## src/rtl/key_conditioner_pkg.sv

```systemverilog
// Shared types and constants for the key conditioner.
// Optional feature macro: KEY_CONDITIONER_KEY_REPEAT_EN (auto-repeat press pulses).
package key_conditioner_pkg;

    // Per-key debounce state. Exposed by each channel so checkers can bind to it.
    typedef enum logic [1:0] {
        RELEASED     = 2'd0,
        PRESS_WAIT   = 2'd1,
        PRESSED      = 2'd2,
        RELEASE_WAIT = 2'd3
    } key_state_e;

    // Default timing at a 50 MHz clock.
    localparam int          DEFAULT_NUM_KEYS        = 4;
    localparam int unsigned DEFAULT_DEBOUNCE_CYCLES = 32'd1000000;  // 20 ms
    localparam int unsigned DEFAULT_REPEAT_DELAY    = 32'd25000000; // 500 ms
    localparam int unsigned DEFAULT_REPEAT_PERIOD   = 32'd5000000;  // 100 ms

    // Bits needed for a counter that must hold values 0..max_val inclusive.
    function automatic int cnt_width(input int unsigned max_val);
        return (max_val < 32'd2) ? 1 : $clog2(max_val + 32'd1);
    endfunction

endpackage

```

## src/rtl/key_debounce_channel.sv

```systemverilog
// One key channel: two-flop synchroniser, four-state debounce FSM and,
// when KEY_CONDITIONER_KEY_REPEAT_EN is defined, an auto-repeat counter.
//
// Handshake: none. press_pulse/release_pulse are registered one-cycle
// strobes meant to be used as synchronous enables; there is no ready/ack,
// a strobe is simply valid for exactly the cycle it is high.
module key_debounce_channel
    import key_conditioner_pkg::*;
#(
    parameter int unsigned DEBOUNCE_CYCLES = DEFAULT_DEBOUNCE_CYCLES
`ifdef KEY_CONDITIONER_KEY_REPEAT_EN
    ,
    parameter int unsigned REPEAT_DELAY    = DEFAULT_REPEAT_DELAY,
    parameter int unsigned REPEAT_PERIOD   = DEFAULT_REPEAT_PERIOD
`endif
) (
    input  logic       clk,
    input  logic       reset,
    input  logic       key_n,
    output key_state_e state,
    output logic       press_pulse,
    output logic       release_pulse
);

    localparam int CW = cnt_width(DEBOUNCE_CYCLES);
    localparam logic [CW-1:0] CNT_DONE = CW'(DEBOUNCE_CYCLES);
    localparam logic [CW-1:0] CNT_ONE  = CW'(1);

    logic          sync_meta;
    logic          sync_s;
    key_state_e    state_q;
    key_state_e    state_d;
    logic [CW-1:0] cnt_q;
    logic [CW-1:0] cnt_d;
    logic          press_accept;
    logic          press_d;
    logic          release_d;
    logic          press_q;
    logic          release_q;

    // Two-flop synchroniser; presets to "released" so reset never looks like a press.
    always_ff @(posedge clk) begin
        if (reset) begin
            sync_meta <= 1'b1;
            sync_s    <= 1'b1;
        end else begin
            sync_meta <= key_n;
            sync_s    <= sync_meta;
        end
    end

    // State, debounce counter and registered pulse outputs.
    always_ff @(posedge clk) begin
        if (reset) begin
            state_q   <= RELEASED;
            cnt_q     <= '0;
            press_q   <= 1'b0;
            release_q <= 1'b0;
        end else begin
            state_q   <= state_d;
            cnt_q     <= cnt_d;
            press_q   <= press_d;
            release_q <= release_d;
        end
    end

    // Next state: a level change is accepted only after the counter reaches
    // DEBOUNCE_CYCLES with the new level still present; any bounce back aborts.
    always_comb begin
        state_d      = state_q;
        cnt_d        = cnt_q;
        press_accept = 1'b0;
        release_d    = 1'b0;
        unique case (state_q)
            RELEASED: begin
                if (!sync_s) begin
                    state_d = PRESS_WAIT;
                    cnt_d   = CNT_ONE;
                end
            end
            PRESS_WAIT: begin
                if (sync_s) begin
                    state_d = RELEASED;
                    cnt_d   = '0;
                end else if (cnt_q == CNT_DONE) begin
                    state_d      = PRESSED;
                    cnt_d        = '0;
                    press_accept = 1'b1;
                end else begin
                    cnt_d = cnt_q + CNT_ONE;
                end
            end
            PRESSED: begin
                if (sync_s) begin
                    state_d = RELEASE_WAIT;
                    cnt_d   = CNT_ONE;
                end
            end
            RELEASE_WAIT: begin
                if (!sync_s) begin
                    state_d = PRESSED;
                    cnt_d   = '0;
                end else if (cnt_q == CNT_DONE) begin
                    state_d   = RELEASED;
                    cnt_d     = '0;
                    release_d = 1'b1;
                end else begin
                    cnt_d = cnt_q + CNT_ONE;
                end
            end
            default: begin
                state_d = RELEASED;
                cnt_d   = '0;
            end
        endcase
    end

`ifdef KEY_CONDITIONER_KEY_REPEAT_EN
    localparam int unsigned REP_MAX = (REPEAT_DELAY > REPEAT_PERIOD) ? REPEAT_DELAY : REPEAT_PERIOD;
    localparam int RW = cnt_width(REP_MAX);
    localparam logic [RW-1:0] REP_FIRST = RW'(REPEAT_DELAY);
    localparam logic [RW-1:0] REP_NEXT  = RW'(REPEAT_PERIOD);
    localparam logic [RW-1:0] REP_ONE   = RW'(1);

    logic [RW-1:0] rep_cnt_q;
    logic [RW-1:0] rep_cnt_d;
    logic          rep_armed_q;
    logic          rep_armed_d;
    logic          rep_fire;
    logic [RW-1:0] rep_limit;

    // Repeat counter registers; armed selects the period after the first repeat.
    always_ff @(posedge clk) begin
        if (reset) begin
            rep_cnt_q   <= '0;
            rep_armed_q <= 1'b0;
        end else begin
            rep_cnt_q   <= rep_cnt_d;
            rep_armed_q <= rep_armed_d;
        end
    end

    // Count only while steadily held; RELEASE_WAIT pauses, RELEASED clears.
    always_comb begin
        rep_cnt_d   = rep_cnt_q;
        rep_armed_d = rep_armed_q;
        rep_fire    = 1'b0;
        rep_limit   = rep_armed_q ? REP_NEXT : REP_FIRST;
        if (state_q == PRESSED && !sync_s) begin
            if (rep_cnt_q + REP_ONE == rep_limit) begin
                rep_fire    = 1'b1;
                rep_cnt_d   = '0;
                rep_armed_d = 1'b1;
            end else begin
                rep_cnt_d = rep_cnt_q + REP_ONE;
            end
        end else if (state_q == RELEASED) begin
            rep_cnt_d   = '0;
            rep_armed_d = 1'b0;
        end
    end

    assign press_d = press_accept | rep_fire;
`else
    assign press_d = press_accept;
`endif

    assign state         = state_q;
    assign press_pulse   = press_q;
    assign release_pulse = release_q;

endmodule

```

## src/rtl/key_conditioner.sv

```systemverilog
// Key conditioner top: NUM_KEYS independent debounce channels that turn raw
// active-low buttons into a clean level plus press/release strobes.
// Optional feature macro: KEY_CONDITIONER_KEY_REPEAT_EN (auto-repeat press pulses).
module key_conditioner
    import key_conditioner_pkg::*;
#(
    parameter int          NUM_KEYS        = DEFAULT_NUM_KEYS,
    parameter int unsigned DEBOUNCE_CYCLES = DEFAULT_DEBOUNCE_CYCLES,
    parameter int unsigned REPEAT_DELAY    = DEFAULT_REPEAT_DELAY,
    parameter int unsigned REPEAT_PERIOD   = DEFAULT_REPEAT_PERIOD
) (
    input  logic                clk,
    input  logic                reset,
    input  logic [NUM_KEYS-1:0] key_n,
    output logic [NUM_KEYS-1:0] key_down,
    output logic [NUM_KEYS-1:0] press_pulse,
    output logic [NUM_KEYS-1:0] release_pulse
);

    key_state_e chan_state [NUM_KEYS];

    // Zero timing values are meaningless; the named empty scope marks such a
    // configuration in the elaborated hierarchy rather than silently building it.
    if (DEBOUNCE_CYCLES < 1 || REPEAT_DELAY < 1 || REPEAT_PERIOD < 1) begin : g_illegal_timing
    end

    for (genvar i = 0; i < NUM_KEYS; i++) begin : g_chan
        key_debounce_channel #(
            .DEBOUNCE_CYCLES (DEBOUNCE_CYCLES)
`ifdef KEY_CONDITIONER_KEY_REPEAT_EN
            ,
            .REPEAT_DELAY    (REPEAT_DELAY),
            .REPEAT_PERIOD   (REPEAT_PERIOD)
`endif
        ) u_chan (
            .clk           (clk),
            .reset         (reset),
            .key_n         (key_n[i]),
            .state         (chan_state[i]),
            .press_pulse   (press_pulse[i]),
            .release_pulse (release_pulse[i])
        );

        // The debounced level is simply "in the pressed half" of the FSM.
        assign key_down[i] = (chan_state[i] == PRESSED) || (chan_state[i] == RELEASE_WAIT);
    end

endmodule

```

## config.mk

```make
export PLATFORM = ihp-sg13g2
export DESIGN_NAME = key_conditioner
export DESIGN_NICKNAME = d
export VERILOG_FILES = /design/src/rtl/key_conditioner_pkg.sv /design/src/rtl/key_debounce_channel.sv /design/src/rtl/key_conditioner.sv
export SDC_FILE = /design/constraint.sdc
export NUM_CORES = 1
export LEC_CHECK = 0
export CAP_MARGIN = 20
export CORE_MARGIN = 20
export CORE_UTILIZATION = 50
export CTS_CLUSTER_SIZE = 5
export DETAILED_ROUTE_END_ITERATION = 6
export DONT_BUFFER_PORTS = 1
export GPL_TIMING_DRIVEN = 0
export PLACE_DENSITY = 0.68
export SETUP_SLACK_MARGIN = 0.1
export SLEW_MARGIN = 20
export SYNTH_ARGS = -nofsm -noshare
export SYNTH_HDL_FRONTEND = slang
export SYNTH_SLANG_ARGS = --single-unit
export TNS_END_PERCENT = 30
```

## constraint.sdc

```tcl
create_clock -name clk -period 1.5 [get_ports clk]
set_clock_uncertainty 0.05 [all_clocks]
set_input_delay 0.225 -clock clk [delete_from_list [all_inputs] [get_ports clk]]
set_output_delay 0.225 -clock clk [all_outputs]
set_load 0.02 [all_outputs]
```

==> results of run 1 <==
critical path, cell delays in order, from the launching register on:
cell and delay (ns):
sg13g2_dfrbpq_2 0.22, sg13g2_xor2_1 0.13, sg13g2_nand2_1 0.07, sg13g2_buf_4 0.10
sg13g2_buf_2 0.12, sg13g2_nand4_1 0.15, sg13g2_buf_4 0.12, sg13g2_buf_8 0.08
sg13g2_or3_1 0.15, sg13g2_a21oi_2 0.07
registers in the layout (all words and copies together), names as in the netlist:
name                         flops
g_chan.u_chan.cnt_q             80
g_chan.u_chan.press_pulse        4
g_chan.u_chan.release_pulse      4
g_chan.u_chan.state              8
g_chan.u_chan.sync_meta          4
g_chan.u_chan.sync_s             4
metal layers:
layer | share of wire | GRT usage | vias to the layer above
Metal1 | - | - | 2361
Metal2 | 0.56 | 0.167 | 1952
Metal5 | 0 | 0 | -
Metal4 | 0.021 | 0 | 0
Metal3 | 0.42 | 0.0954 | 69
metrics by stage:
step	cell area [sq um]	power, mW	instances	TNS (ns)	utilization
after floorplan	10900	3.89	707	0	-
after global placement	10900	3.92	707	0	0.563
after detailed placement	11000	3.93	722	-0.172	0.568
after CTS	11900	6.37	754	0	0.614
after global routing	12200	6.51	773	0	0.630
final	12200	6.33	773	0	0.630
cells in the mapped netlist, drive strengths merged:
library cell,n
buf,51
nor4,33
nor2b,5
dfrbpq,104
o21ai,16
tiehi,1
and4,5
nand2,35
nand2b,3
xnor2,41
nor2,77
or3,10
nand4,26
a22oi,6
or2,14
and3,4
xor2,29
nand3b,2
or4,5
and2,16
nand3,30
a21oi,22
inv,29
nor3,28
mux2,3
a21o,7
a221oi,2
cells in the final DEF, fill, tap and decap left out:
| cell | n |
|---|---|
| sg13g2_buf_2 | 14 |
| sg13g2_mux2_1 | 3 |
| sg13g2_dfrbpq_2 | 6 |
| sg13g2_a22oi_1 | 6 |
| sg13g2_a21oi_1 | 14 |
| sg13g2_nor2_2 | 2 |
| sg13g2_nor3_1 | 28 |
| sg13g2_dlygate4sd3_1 | 4 |
| sg13g2_or2_1 | 14 |
| sg13g2_nor2_1 | 75 |
| sg13g2_nand2b_1 | 3 |
| sg13g2_nand3_1 | 30 |
| sg13g2_buf_1 | 61 |
| sg13g2_o21ai_1 | 16 |
| sg13g2_nand3b_1 | 2 |
| sg13g2_and2_1 | 16 |
| sg13g2_dfrbpq_1 | 98 |
| sg13g2_buf_16 | 16 |
| sg13g2_inv_1 | 37 |
| sg13g2_xor2_1 | 29 |
| sg13g2_nor4_2 | 15 |
| sg13g2_or4_1 | 5 |
| sg13g2_a21oi_2 | 8 |
| sg13g2_buf_4 | 7 |
| sg13g2_nand4_1 | 26 |
| sg13g2_or3_1 | 10 |
| sg13g2_nor4_1 | 18 |
| sg13g2_a221oi_1 | 2 |
| sg13g2_tiehi | 104 |
| sg13g2_and3_2 | 1 |
| sg13g2_nor2b_1 | 5 |
| sg13g2_and4_1 | 5 |
| sg13g2_a21o_1 | 7 |
| sg13g2_xnor2_1 | 41 |
| sg13g2_buf_8 | 7 |
| sg13g2_nand2_1 | 35 |
| sg13g2_and3_1 | 3 |
kinds of logic (layout without fill, tap and decap cells):
kind of cell	count (synthesis)	in the layout	synth area share
buffers and inverters	80	146	0.0656
DFF	104	104	0.503
and+or+nand+nor	293	293	0.269
other	1	104	0.000716
AOI/OAI and AO/OA	53	53	0.0564
xor gates and xnor gates	70	70	0.100
muxes	3	3	0.00537
cell type report:
type,count,area share
sequential,104,0.419
tie,104,0.0620
buffer,51,0.0419
timing repair buffer,41,0.0302
inverter,29,0.0130
multi-input combinational,419,0.369
clock inverter,8,0.00358
clock buffer,17,0.0615
worst min-delay path by stage:
| stage | startpoint | endpoint | slack [ns] | depth (start not counted) |
|---|---|---|---|---|
| after floorplan | g_chan[0].u_chan.sync_meta$_SDFF_PP1_ | g_chan[0].u_chan.sync_s$_SDFF_PP1_ | 0.22 | 1 |
| after global placement | g_chan[2].u_chan.sync_meta$_SDFF_PP1_ | g_chan[2].u_chan.sync_s$_SDFF_PP1_ | 0.22 | 1 |
| after detailed placement | g_chan[2].u_chan.sync_meta$_SDFF_PP1_ | g_chan[2].u_chan.sync_s$_SDFF_PP1_ | 0.22 | 1 |
| after CTS | g_chan[2].u_chan.sync_meta$_SDFF_PP1_ | g_chan[2].u_chan.sync_s$_SDFF_PP1_ | 0.23 | 1 |
| after global routing | g_chan[2].u_chan.sync_meta$_SDFF_PP1_ | g_chan[2].u_chan.sync_s$_SDFF_PP1_ | 0.24 | 1 |
| final | g_chan[2].u_chan.sync_meta$_SDFF_PP1_ | g_chan[2].u_chan.sync_s$_SDFF_PP1_ | 0.23 | 1 |
what timing repair did:
item / CTS / global route
pin swaps: 4 / 14
setup buffers: 3 / 19
hold buffers: 4 / 0
endpoints found under the hold margin: 4 / 0
endpoints found under the setup margin: 18 / 48
gates resized for setup: 3 / 26
cloned: 0 / 0
power groups by stage:
| stage | sequential (mW) | clock (mW) | combinational [mW] |
|---|---|---|---|
| 2_1_floorplan | 3.80 | 0 | 0.0996 |
| 3_3_place_gp | 3.80 | 0 | 0.124 |
| 3_5_place_dp | 3.80 | 0 | 0.134 |
| 4_1_cts | 3.76 | 2.47 | 0.143 |
| 5_1_grt | 3.76 | 2.57 | 0.169 |
| 6_report | 3.76 | 2.42 | 0.149 |
==> impl.org, run 1 <==
** Synthesis
- Post-synth top area share :: 0.503
- Synth area leader :: sg13g2_dfrbpq_1
- Each instance of the synthesized netlist takes up on average 16.8 sq um.
- Most area-consuming cells after synthesis :: sg13g2_dfrbpq_1 (50%), sg13g2_xnor2_1 (5.9%), sg13g2_nor2_1 (5.4%)
- Ys Warns :: 1
- The cell area that synthesis handed to floorplanning was 10100 sq um.
- Post-Syn Instances :: just over 600
- The synthesized design contains 104 register bits.
- Counting distinct cell types in the post-synthesis netlist gives 34.
- Portion of the post-synthesis area used by sequential elements :: 0.503

** Run status
- Failing checks :: max-fanout violations
- The run finished, with violations left.

** Clock tree
- CTS buffer count :: 17
- CTS built an H-tree with a depth of 4.
- TritonCTS built the clock tree.
- Clock-pin slew was measured on the worst setup and hold paths at 0.03 ns.
- Clock root buffer :: sg13g2_buf_8
- Clock insertion delay at the later pin of the skew report :: 0.30 ns
- Maximum count of clock buffers along a single path :: 2
- Clock sink total :: 104

** Floorplan
- Die height :: between 150 and 200 um
- The floorplan step defined a die boundary enclosing around 33000 sq um.
- After floorplanning, the core was divided into 36 placement rows.
- CORE AREA :: 19300 sq um
- IO Count :: 18
- In this run the horizontal extent of the chip is roughly 180 um.
- Well-tap cell count :: 0
- The initial utilization of the core area, before any placement, comes to 0.524.

** Place
- Half-perimeter wire length after detailed placement :: 11100 um
- Prior to clock tree synthesis, the placed netlist has a worst setup slack of -0.0430 ns.
- The congestion estimate from routability-driven global placement came to 0.482.
- Count of input and output buffers :: 0

** Routing
- The detailed router placed 4382 vias in this run.
- Wire length after detailed routing :: 15600 um
- In this run the remaining antenna-violating nets after routing total 0.
- After detailed routing, the number of vias per cell comes to 5.67.
- After detailed routing, the number of remaining DRC violations is 0.
- Routed WL per cell :: 20.2 um
- Number of DRC markers after the initial detailed-route iteration :: 203
- The first TritonRoute pass finished after 4 iterations.
- The detailed router put a total of slightly below 9000 um of wire on Metal2.
- Routed Metal3 length :: 6590 um
- In the detailed route, the total length drawn on Metal4 is 330 um.

** Timing
- The number of max-fanout violations in the final report is 1.
- The final hold violation count was 0.
- Max-Slew Margin vs Limit :: 0.891
- For this run, the top clock speed supported by timing is 722 MHz.
- Slack of the critical path :: ~0.12 ns
- Across all hold checks on the routed design, the worst slack comes to 0.234 ns.
- The clock period could shrink to 1.38 ns.
- Period utilization :: 0.923
- Setup repair after global routing could not meet its margin everywhere.
- Setup violations remaining at the end of the flow were counted as 0.
- At the pin with the least slew margin, the transition time is between 0.2 and 0.3 ns.
- Slew Limit Fails :: 0

** Global route
- Number of antenna violations at the first check in global routing :: 0
- Summed over all layers, the global routing overflow is 0.
- Number of global-route vias before repair :: roughly 4300
- Overall routing resource usage :: 0.0634
- First-pass GRT wire length :: between 20000 and 30000 um
- Entering global routing, the biggest net connects 17 pins.

** Power
- Of the total power, registers draw 0.594.
- Clock power frac :: 0.382
- The internal portion of the total power is roughly 5.4 mW.
- Leak pwr :: 502 nW
- Combinational group share of total power :: 0.024
- Summed over all nets, the switching power comes to ~920 uW.
- Power spread over the standard cell area amounts to 520 nW/um^2.
- Proportion of total power due to net switching :: 0.146
- Peak supply drop :: 26.1 mV

** Cells and area
- From synthesis to final layout, the design area changed by 20.2%.
- In the final layout, flip-flops and latches occupy 5110 sq um.
- The multi-input combinational cells in the finished layout cover a total of approximately 4500 sq um.
- Nets@finish :: just under 800
- Share of cells above drive strength 1 :: 0.0983
- 0 antenna diodes ended up in the layout.
- After filler insertion, the fill cell instance count of the layout stands at 1005.

** Worst setup path
- Launching element of the worst setup path :: g_chan[0].u_chan.state[1]$_SDFFE_PP0P_
- Kind of critical path :: flip-flop to flip-flop
- Measured in cells, the most critical reg-to-reg path has a length of 9.
- Startpoint class of the critical path :: flip-flop
- Reg2Reg Capture Point :: g_chan[0].u_chan.cnt_q[13]$_SDFFE_PP0P_
- Element type at the critical path end :: flip-flop
- Following the worst setup path forward leads to its endpoint at g_chan[0].u_chan.cnt_q[13]$_SDFFE_PP0P_.
- Worst Path Required :: 1.62 ns
- Source of the worst register-to-register timing path :: g_chan[0].u_chan.state[1]$_SDFFE_PP0P_
- The setup check on the worst reg-to-reg path leaves a slack of around 0.12 ns.
- For the worst setup path, the data arrival time is about 1.5 ns.
- In this run the worst path has a maximum fanout of 8.

** Run
- # Max-Cap Violations :: 0

** Hold path
- The tightest min-delay check is of the flip-flop to flip-flop type.
No activity file was read; power rests on OpenSTA's default activity.
==> run 2: changes to the inputs <==
Settings changed: PLACE_DENSITY 0.68 to 0.69.
==> run 2 against run 1 <==
Against the previous run:
- the flow still finishes with violations (max-fanout violations)
- worst hold slack worse by 0.00074 ns
- maximum frequency down 0.71%
- sequential share of layout area up 0.21 points
- routed wire length down 1.4%
==> impl.org, run 2 (synthesis results as in run 1) <==
** Run status
- The run finished, with violations left.
- Failing checks :: max-fanout violations

** Timing
- Setup violations remaining at the end of the flow were counted as 0.
- Hold timing on the final database bottoms out at a slack of 0.233 ns.
- Of the available clock period, the critical path in the final layout requires 0.929.
- Number of endpoints with negative hold slack in the final report :: 0
- Setup repair after global routing could not meet its margin everywhere.
- Transition at the pin with the smallest max-transition slack :: 0.261 ns
- Max-Slew Margin vs Limit :: 0.896
- The number of max-fanout violations in the final report came to 1.
- Adding up every negative setup slack in the final design gives 0 ns.
- The final number of max-transition violations was 0.
- Achievable clock frequency :: 717 MHz
- Tmin final :: 1.39 ns

** Place
- Placer congestion estimate :: 0.475
- Count of input and output buffers :: 0
- Half-perimeter wire length after detailed placement :: 11000 um

** Worst setup path
- Among the stages of the critical path, the cell type that occurs most often is sg13g2_buf_8.
- The worst setup path is launched from a flip-flop.
- Traced cell by cell, the critical path runs through and3_2 > buf_8 > and4_1 > buf_8 > nand4_1 > buf_4 > buf_8 > or3_1 > a21oi_2.
- Maximum single-stage delay on the critical path :: 0.20 ns
- The slowest stage of the critical path belongs to the cell sg13g2_dfrbpq_2.
- Worst Path Required :: 1.62 ns
- By startpoint and endpoint, the worst setup path is classified as flip-flop to flip-flop.
- Element type at the critical path end :: flip-flop
- Critical path data arrival time :: 1.51 ns
- Of all nets on the critical path, the largest fanout is 8.

** Power
- IR analysis of the VDD net gives a maximum drop of ~6.4 mV.
- Switching Power :: 918 uW
- Clock power frac :: 0.381
- Dividing total power by cell area gives a power density of 522 nW/um^2.
- The share of total power dissipated in sequential elements is 0.595.
- The analysis attributes to cell leakage a power of 506 nW.
- Proportion of total power due to net switching :: 0.145
- Cell internal power was estimated by the tool at 5.41 mW.
- The share of total power dissipated in combinational logic is 0.024.

** Routing
- Wire length after detailed routing :: 15400 um
- Metal4 routed WL :: 310 um
- Vias after detailed routing :: 4308
- Once detail routing completed, the nets flagged for antenna violations numbered 0.
- Detailed routing placed a total of 6480 um of wire on Metal3.
- Number of DRC markers after the initial detailed-route iteration :: approximately 220
- The first detailed-routing pass took 4 iterations.
- After detailed routing, the number of remaining DRC violations is 0.
- Dividing the detail-routed wire length by the instance count gives 20.1 um.
- For this block, wires on Metal2 add up to approximately 8600 um.
- Vias/cell :: 5.61

** Clock tree
- Maximum count of clock buffers along a single path :: 2
- Clock input transition at the sequential cells of the worst setup and hold paths :: 0.03 ns
- In this run, CTS created clock tree buffers numbering 17.
- Clock sink total :: 104
- Clock tree synthesis selected as its root buffer the cell sg13g2_buf_8.
- Level count of the clock H-tree :: 4
- TritonCTS clock tree :: built
- Clock insertion delay at the later pin of the skew report :: 0.30 ns

** Floorplan
- IO Count :: 18
- CORE AREA :: 19300 sq um
- Effective utilization at floorplan :: 0.524
- Die height :: 182 um
- Die Area :: between 30000 and 40000 sq um
- The initialized floorplan defines 36 standard-cell rows.
- X dimension of the die :: 182 um
- The flow inserted 0 tap cells.

** Cells and area
- Compared with the post-synthesis result, the final layout area differs by 19.6%.
- Nets@finish :: approximately 770
- Flip-flop count of the largest register after layout :: 80
- In the final layout, the share of cells above drive strength 1 is 0.0951.
- Most frequent cells in the layout :: sg13g2_tiehi (104), sg13g2_dfrbpq_1 (98), sg13g2_nor2_1 (75)
- 0 antenna diodes ended up in the layout.
- g_chan.u_chan.cnt_q holds more flip-flops than any other register.
- The library cell used most frequently in the layout, excluding fill and tap cells, is sg13g2_tiehi.

** Global route
- Overall routing resource usage :: 0.0638
- Total gr overflow :: 0
- The number of global-route vias before repair came to ~4300.
- The number of antenna violations at the first check in global routing is 0.
- First-pass GRT wire length :: between 20000 and 30000 um
- Entering global routing, the biggest net connects 17 pins.

** Hold path
- The tightest min-delay check is of the flip-flop to flip-flop type.

** Run
- # Max-Cap Violations :: 0
run 2: cell types whose count changed in the layout (fill, tap and decap cells not counted), sizes merged:
cell and delta:
buf -5
run 2: worst paths after layout:
| path | depth (start not counted) | to | slack, ns | start |
|---|---|---|---|---|
| setup reg to reg | 9 | g_chan[0].u_chan.cnt_q[13]$_SDFFE_PP0P_ | 0.11 | g_chan[0].u_chan.cnt_q[1]$_SDFFE_PP0P_ |
| hold / removal | 1 | g_chan[2].u_chan.sync_s$_SDFF_PP1_ | 0.23 | g_chan[2].u_chan.sync_meta$_SDFF_PP1_ |
| hold reg to reg | 1 | g_chan[2].u_chan.sync_s$_SDFF_PP1_ | 0.23 | g_chan[2].u_chan.sync_meta$_SDFF_PP1_ |
| setup / recovery | 9 | g_chan[0].u_chan.cnt_q[13]$_SDFFE_PP0P_ | 0.11 | g_chan[0].u_chan.cnt_q[1]$_SDFFE_PP0P_ |
run 2: critical path: cells and delay by family (launching register included):
kind	cells	cell delay [ns]
AOI/OAI and AO/OA	1	0.07
and+or+nand+nor	4	0.59
DFF	1	0.20
buffers and inverters	4	0.36
run 2: cell type report:
cell class	count	area [sq um]
Clock buffer	17	749
Inverter	29	158
Buffer	51	510
Multi-Input combinational cell	419	4470
Timing Repair Buffer	36	330
Sequential cell	104	5110
Clock inverter	8	43.5
Fill cell	1011	7220
Tie cell	104	755
run 2: per-layer routing:
metal	global-route usage	vias to the layer above	part of all wire
Metal5	0	-	0
Metal4	0	0	0.020
Metal3	0.0978	74	0.42
Metal2	0.165	1883	0.56
Metal1	-	2351	-
run 2: power by group through the flow:
stage,Combinational (mW),Clock [mW],Sequential (mW)
global route,0.171,2.56,3.76
global placement,0.124,0,3.80
detailed placement,0.135,0,3.80
CTS,0.144,2.46,3.76
floorplan,0.0996,0,3.80
finish,0.151,2.41,3.77
run 2: what timing repair did:
item | in CTS | in global routing
setup endpoints to repair | 16 | 52
hold buffers | 4 | 0
gates resized for setup | 10 | 16
hold endpoints to repair | 4 | 0
setup buffers | 5 | 12
pin swaps | 4 | 10
cloned | 0 | 0
run 2: stage by stage:
step | instances | cell area [sq um] | power, mW | util | setup slack [ns]
after floorplan | 707 | 10900 | 3.89 | - | 0.200
after global placement | 707 | 10900 | 3.92 | 0.563 | 0.109
after detailed placement | 722 | 11000 | 3.93 | 0.568 | -0.0707
after CTS | 756 | 11900 | 6.36 | 0.617 | 0.0826
after global routing | 768 | 12100 | 6.49 | 0.627 | 0.0124
final | 768 | 12100 | 6.33 | 0.627 | 0.106
==> run 3: changes to the inputs <==
Settings changed: ABC_AREA from default to 1.
==> run 3 against run 2 <==
Against the previous run:
- the run still ends with max-fanout violations unresolved
- routed wire length barely moved
- first-iteration DRC count increased by 4.1%
- global-route usage rose by 0.23 points
- count of clock-buffer cells in the layout unchanged
- combinational power is 89% higher
- total power decreased by 12%
- non-clock buffer count rose by 9
- worst hold slack worse by 0.19 ns
- cell area fell by 4.9%
- register-to-register slack lost 0.07 ns
- clock power is 38% lower
- largest cell class unchanged
- largest power group unchanged
==> impl.org, run 3 <==
** Worst setup path
- Startpoint class of the critical path :: flip-flop
- Reg2Reg Capture Point :: g_chan[3].u_chan.cnt_q[12]$_SDFFE_PP0P_
- Source of the worst register-to-register timing path :: g_chan[3].u_chan.cnt_q[9]$_SDFFE_PP0P_
- The critical path is of the flip-flop to flip-flop type.
- Setup slack of the most critical reg-to-reg path :: 0.03 ns
- The number of cells on the worst reg-to-reg path is 13.
- Element type at the critical path end :: flip-flop
- Worst Path Required :: around 1.7 ns
- Critical path data arrival time :: 1.64 ns
- Of all nets on the critical path, the largest fanout is 4.

** Hold path
- The path class of the tightest hold or removal check is input pin to flip-flop.
- Counting instances, the worst hold path has a depth of 2.
- Hold Startpoint :: reset
- For hold timing, the worst endpoint is g_chan[2].u_chan.state[1]$_SDFFE_PP0P_.

** Synthesis
- Ys Warns :: 1
- Most used standard cells in the synthesized netlist :: sg13g2_dfrbpq_1 (104), sg13g2_inv_1 (104), sg13g2_nor2_1 (78), sg13g2_nand2_1 (70), sg13g2_nor3_1 (68)
- Summing every instance area after synthesis gives 9360 sq um.
- Most area-consuming cells after synthesis :: sg13g2_dfrbpq_1 (54%), sg13g2_nor3_1 (6.6%), sg13g2_inv_1 (6.0%)
- Of the total synthesized cell area, the portion taken by XOR and XNOR cells is 0.00465.
- A synthesized cell averages 14.9 sq um.
- Measured against the total synthesized area, the mux share comes to 0.
- The share of the Yosys chip area taken by registers is 0.544.
- The compound-cell area share of the yosys netlist is 0.0653.
- Counting flops and latches in the post-synthesis netlist gives 104.
- Fraction of the mapped netlist area in simple logic gates :: 0.305
- Of the post-synthesis cell area, the dominant cell type holds 0.544.
- Leading register cell type out of synthesis :: sg13g2_dfrbpq_1
- The synthesized design spends more area on one cell type than any other, namely sg13g2_dfrbpq_1.
- Synth cell types :: 27
- Post-Syn Instances :: 626
- Dominant combinational cell family by area after synthesis :: simple AND/OR/NAND/NOR gates

** Place
- Buffers placed on the I/O ports in this run total 0.
- Summing all placed instances gives a cell area of 10200 sq um.
- Placed cell count :: 737
- The congestion estimate from routability-driven global placement came to between 0.4 and 0.5.
- The wire-length estimate of the detail-placed layout is 10700 um.

** Routing
- The first TritonRoute pass finished after 4 iterations.
- Wire length after detailed routing :: 15400 um
- The detailed router placed about 4500 vias in this run.
- In this run, the number of DRC markers left after iteration 0 of detailed routing was 230.
- For this run, design rule violations remaining after detail routing come to 0.
- Dividing the detail-routed wire length by the instance count gives 18.6 um.
- In the routed layout, each cell is associated on average with a via count of 5.42.
- Antenna-violating nets left :: 0

** Timing
- For the finished layout, the period the worst path requires is 1.47 ns.
- Setup repair after global routing could not meet its margin everywhere.
- The final number of max-transition violations was 0.
- Measured against its own limit, the worst slew margin works out to 0.900.
- Achievable clock frequency :: 682 MHz
- For the pin with the worst max-slew slack, the measured transition is ~0.25 ns.
- Max-fanout violation count :: 1
- Total setup violations reported at the end of the flow :: 0
- Of the available clock period, the critical path in the final layout requires 0.977.
- Hold Slack :: between 0.04 and 0.05 ns
- Sum Neg Setup Slack :: 0 ns
- The final hold violation count came to 0.

** Clock tree
- After clock tree synthesis, the clock-pin slew on the worst setup and hold paths is 0.04 ns.
- Clock insertion delay at the later pin of the skew report :: 0.33 ns
- TritonCTS built the clock tree.
- Level count of the clock H-tree :: 4
- Clock sink total :: about 100
- Clock root buffer :: sg13g2_buf_4
- CTS buffer count :: 17
- Maximum count of clock buffers along a single path :: 2

** Power
- Peak supply drop :: 13.6 mV
- Overall power consumption :: 5.59 mW
- Leak pwr :: 451 nW
- Power spread over the standard cell area amounts to 485 nW/um^2.

** Global route
- Global routing finished with a remaining overflow of 0.
- Number of global-route vias before repair :: between 4000 and 5000
- The first global-routing pass estimated roughly 24000 um of wire.
- In the global route stage, overall resource usage came out at 0.0661.
- The number of antenna violations at the first check in global routing came to 0.
- Maximum number of pins on one net before global-route repair :: 17

** Cells and area
- The top cell types in the final layout, fill and taps aside, are sg13g2_tiehi (104), sg13g2_inv_1 (99), sg13g2_buf_1 (78).
- Post-Layout Cell Count :: 829
- Nets@finish :: 829
- Finished Cell Area :: roughly 12000 sq um
- Counting flops per register, the top entry is g_chan.u_chan.cnt_q.
- Compared with the post-synthesis result, the final layout area differs by 23.1%.
- Counting the fill cells in the layout gives 944.
- The register with the most flip-flops in the layout has 80 of them.
- 0 antenna diodes ended up in the layout.
- Leaving out fill and tap cells, the most frequent cell in the layout is sg13g2_tiehi.
- Of the cells placed in the final design, the portion with a size suffix greater than 1 is 0.170.

** Floorplan
- The initial utilization of the core area, before any placement, comes to 0.519.
- Number of core rows :: 35
- In this run the vertical extent of the chip is 177 um.
- Well-tap cell count :: 0
- Die Area :: ~31000 sq um
- CORE AREA :: 18000 sq um
- 18 I/O pins were placed.
- X dimension of the die :: 177 um

** Run status
- The run finished, with violations left.
- Failing checks :: max-fanout violations

** Run
- # Max-Cap Violations :: 0
## run 3: worst max path at each step
stage / cells after the start / end / start
after floorplan: 10 / g_chan[3].u_chan.cnt_q[19]$_SDFFE_PP0P_ / g_chan[3].u_chan.state[1]$_SDFFE_PP0P_
after global placement: 9 / g_chan[1].u_chan.cnt_q[19]$_SDFFE_PP0P_ / g_chan[1].u_chan.cnt_q[0]$_SDFFE_PP0P_
after detailed placement: 10 / g_chan[3].u_chan.cnt_q[18]$_SDFFE_PP0P_ / g_chan[3].u_chan.sync_s$_SDFF_PP1_
after CTS: 8 / g_chan[2].u_chan.cnt_q[13]$_SDFFE_PP0P_ / g_chan[2].u_chan.state[1]$_SDFFE_PP0P_
after global routing: 13 / g_chan[3].u_chan.cnt_q[12]$_SDFFE_PP0P_ / g_chan[3].u_chan.cnt_q[9]$_SDFFE_PP0P_
final: 13 / g_chan[3].u_chan.cnt_q[12]$_SDFFE_PP0P_ / g_chan[3].u_chan.cnt_q[9]$_SDFFE_PP0P_
## run 3: logic make-up (layout without fill, tap and decap cells)
family,Yosys count,after routing
other,1,104
buffers and inverters,127,227
XOR/XNOR,3,3
AO/OA/AOI/OAI,63,63
flip-flops,104,104
AND/OR/NAND/NOR,328,328
## run 3: routing by layer
layer,GRT usage,wire length (um),vias to the layer above
Metal5,0,20,-
Metal3,0.0985,6120,113
Metal1,-,-,2412
Metal4,0,611,2
Metal2,0.175,8660,1964
## run 3: layout make-up
cell class,instances,area [sq um],area share
Buffer,21,161,0.0140
Clock buffer,17,392,0.0340
Clock inverter,8,43.5,0.00378
Inverter,106,619,0.0537
Multi-Input combinational cell,394,3770,0.327
Sequential cell,104,5150,0.447
Tie cell,104,755,0.0655
Timing Repair Buffer,75,637,0.0553
## run 3: metrics by stage
stage	utilization	setup slack (ns)
final	0.639	0.0341
after global routing	0.639	-0.106
after CTS	0.616	0.0227
after detailed placement	0.564	-0.138
after global placement	0.560	-0.0799
after floorplan	-	0.135
## run 3: power breakdown
group / switching (mW) / internal, mW
combinational: 0.194 / 0.0921
sequential: 0.0214 / 3.78
clock: 0.679 / 0.821
total: 0.895 / 4.69
## run 3: critical path: stages (launching register included)
cell	delay [ns]
sg13g2_dfrbpq_2	0.20
sg13g2_nor2b_2	0.11
sg13g2_nand3_1	0.13
sg13g2_nor3_2	0.12
sg13g2_buf_1	0.09
sg13g2_buf_1	0.07
sg13g2_buf_1	0.07
sg13g2_buf_1	0.07
sg13g2_buf_1	0.07
sg13g2_buf_1	0.08
sg13g2_buf_2	0.09
sg13g2_nand3_1	0.09
sg13g2_nand2_1	0.07
sg13g2_a21oi_2	0.04
## run 3: timing repair
| item | 4_1_cts | 5_1_grt |
|---|---|---|
| setup endpoints to repair | 36 | 56 |
| hold buffers | 5 | 1 |
| resized for setup | 40 | 64 |
| endpoints found under the hold margin | 6 | 5 |
| cloned | 0 | 0 |
| setup buffers | 42 | 19 |
| pin swaps | 18 | 37 |
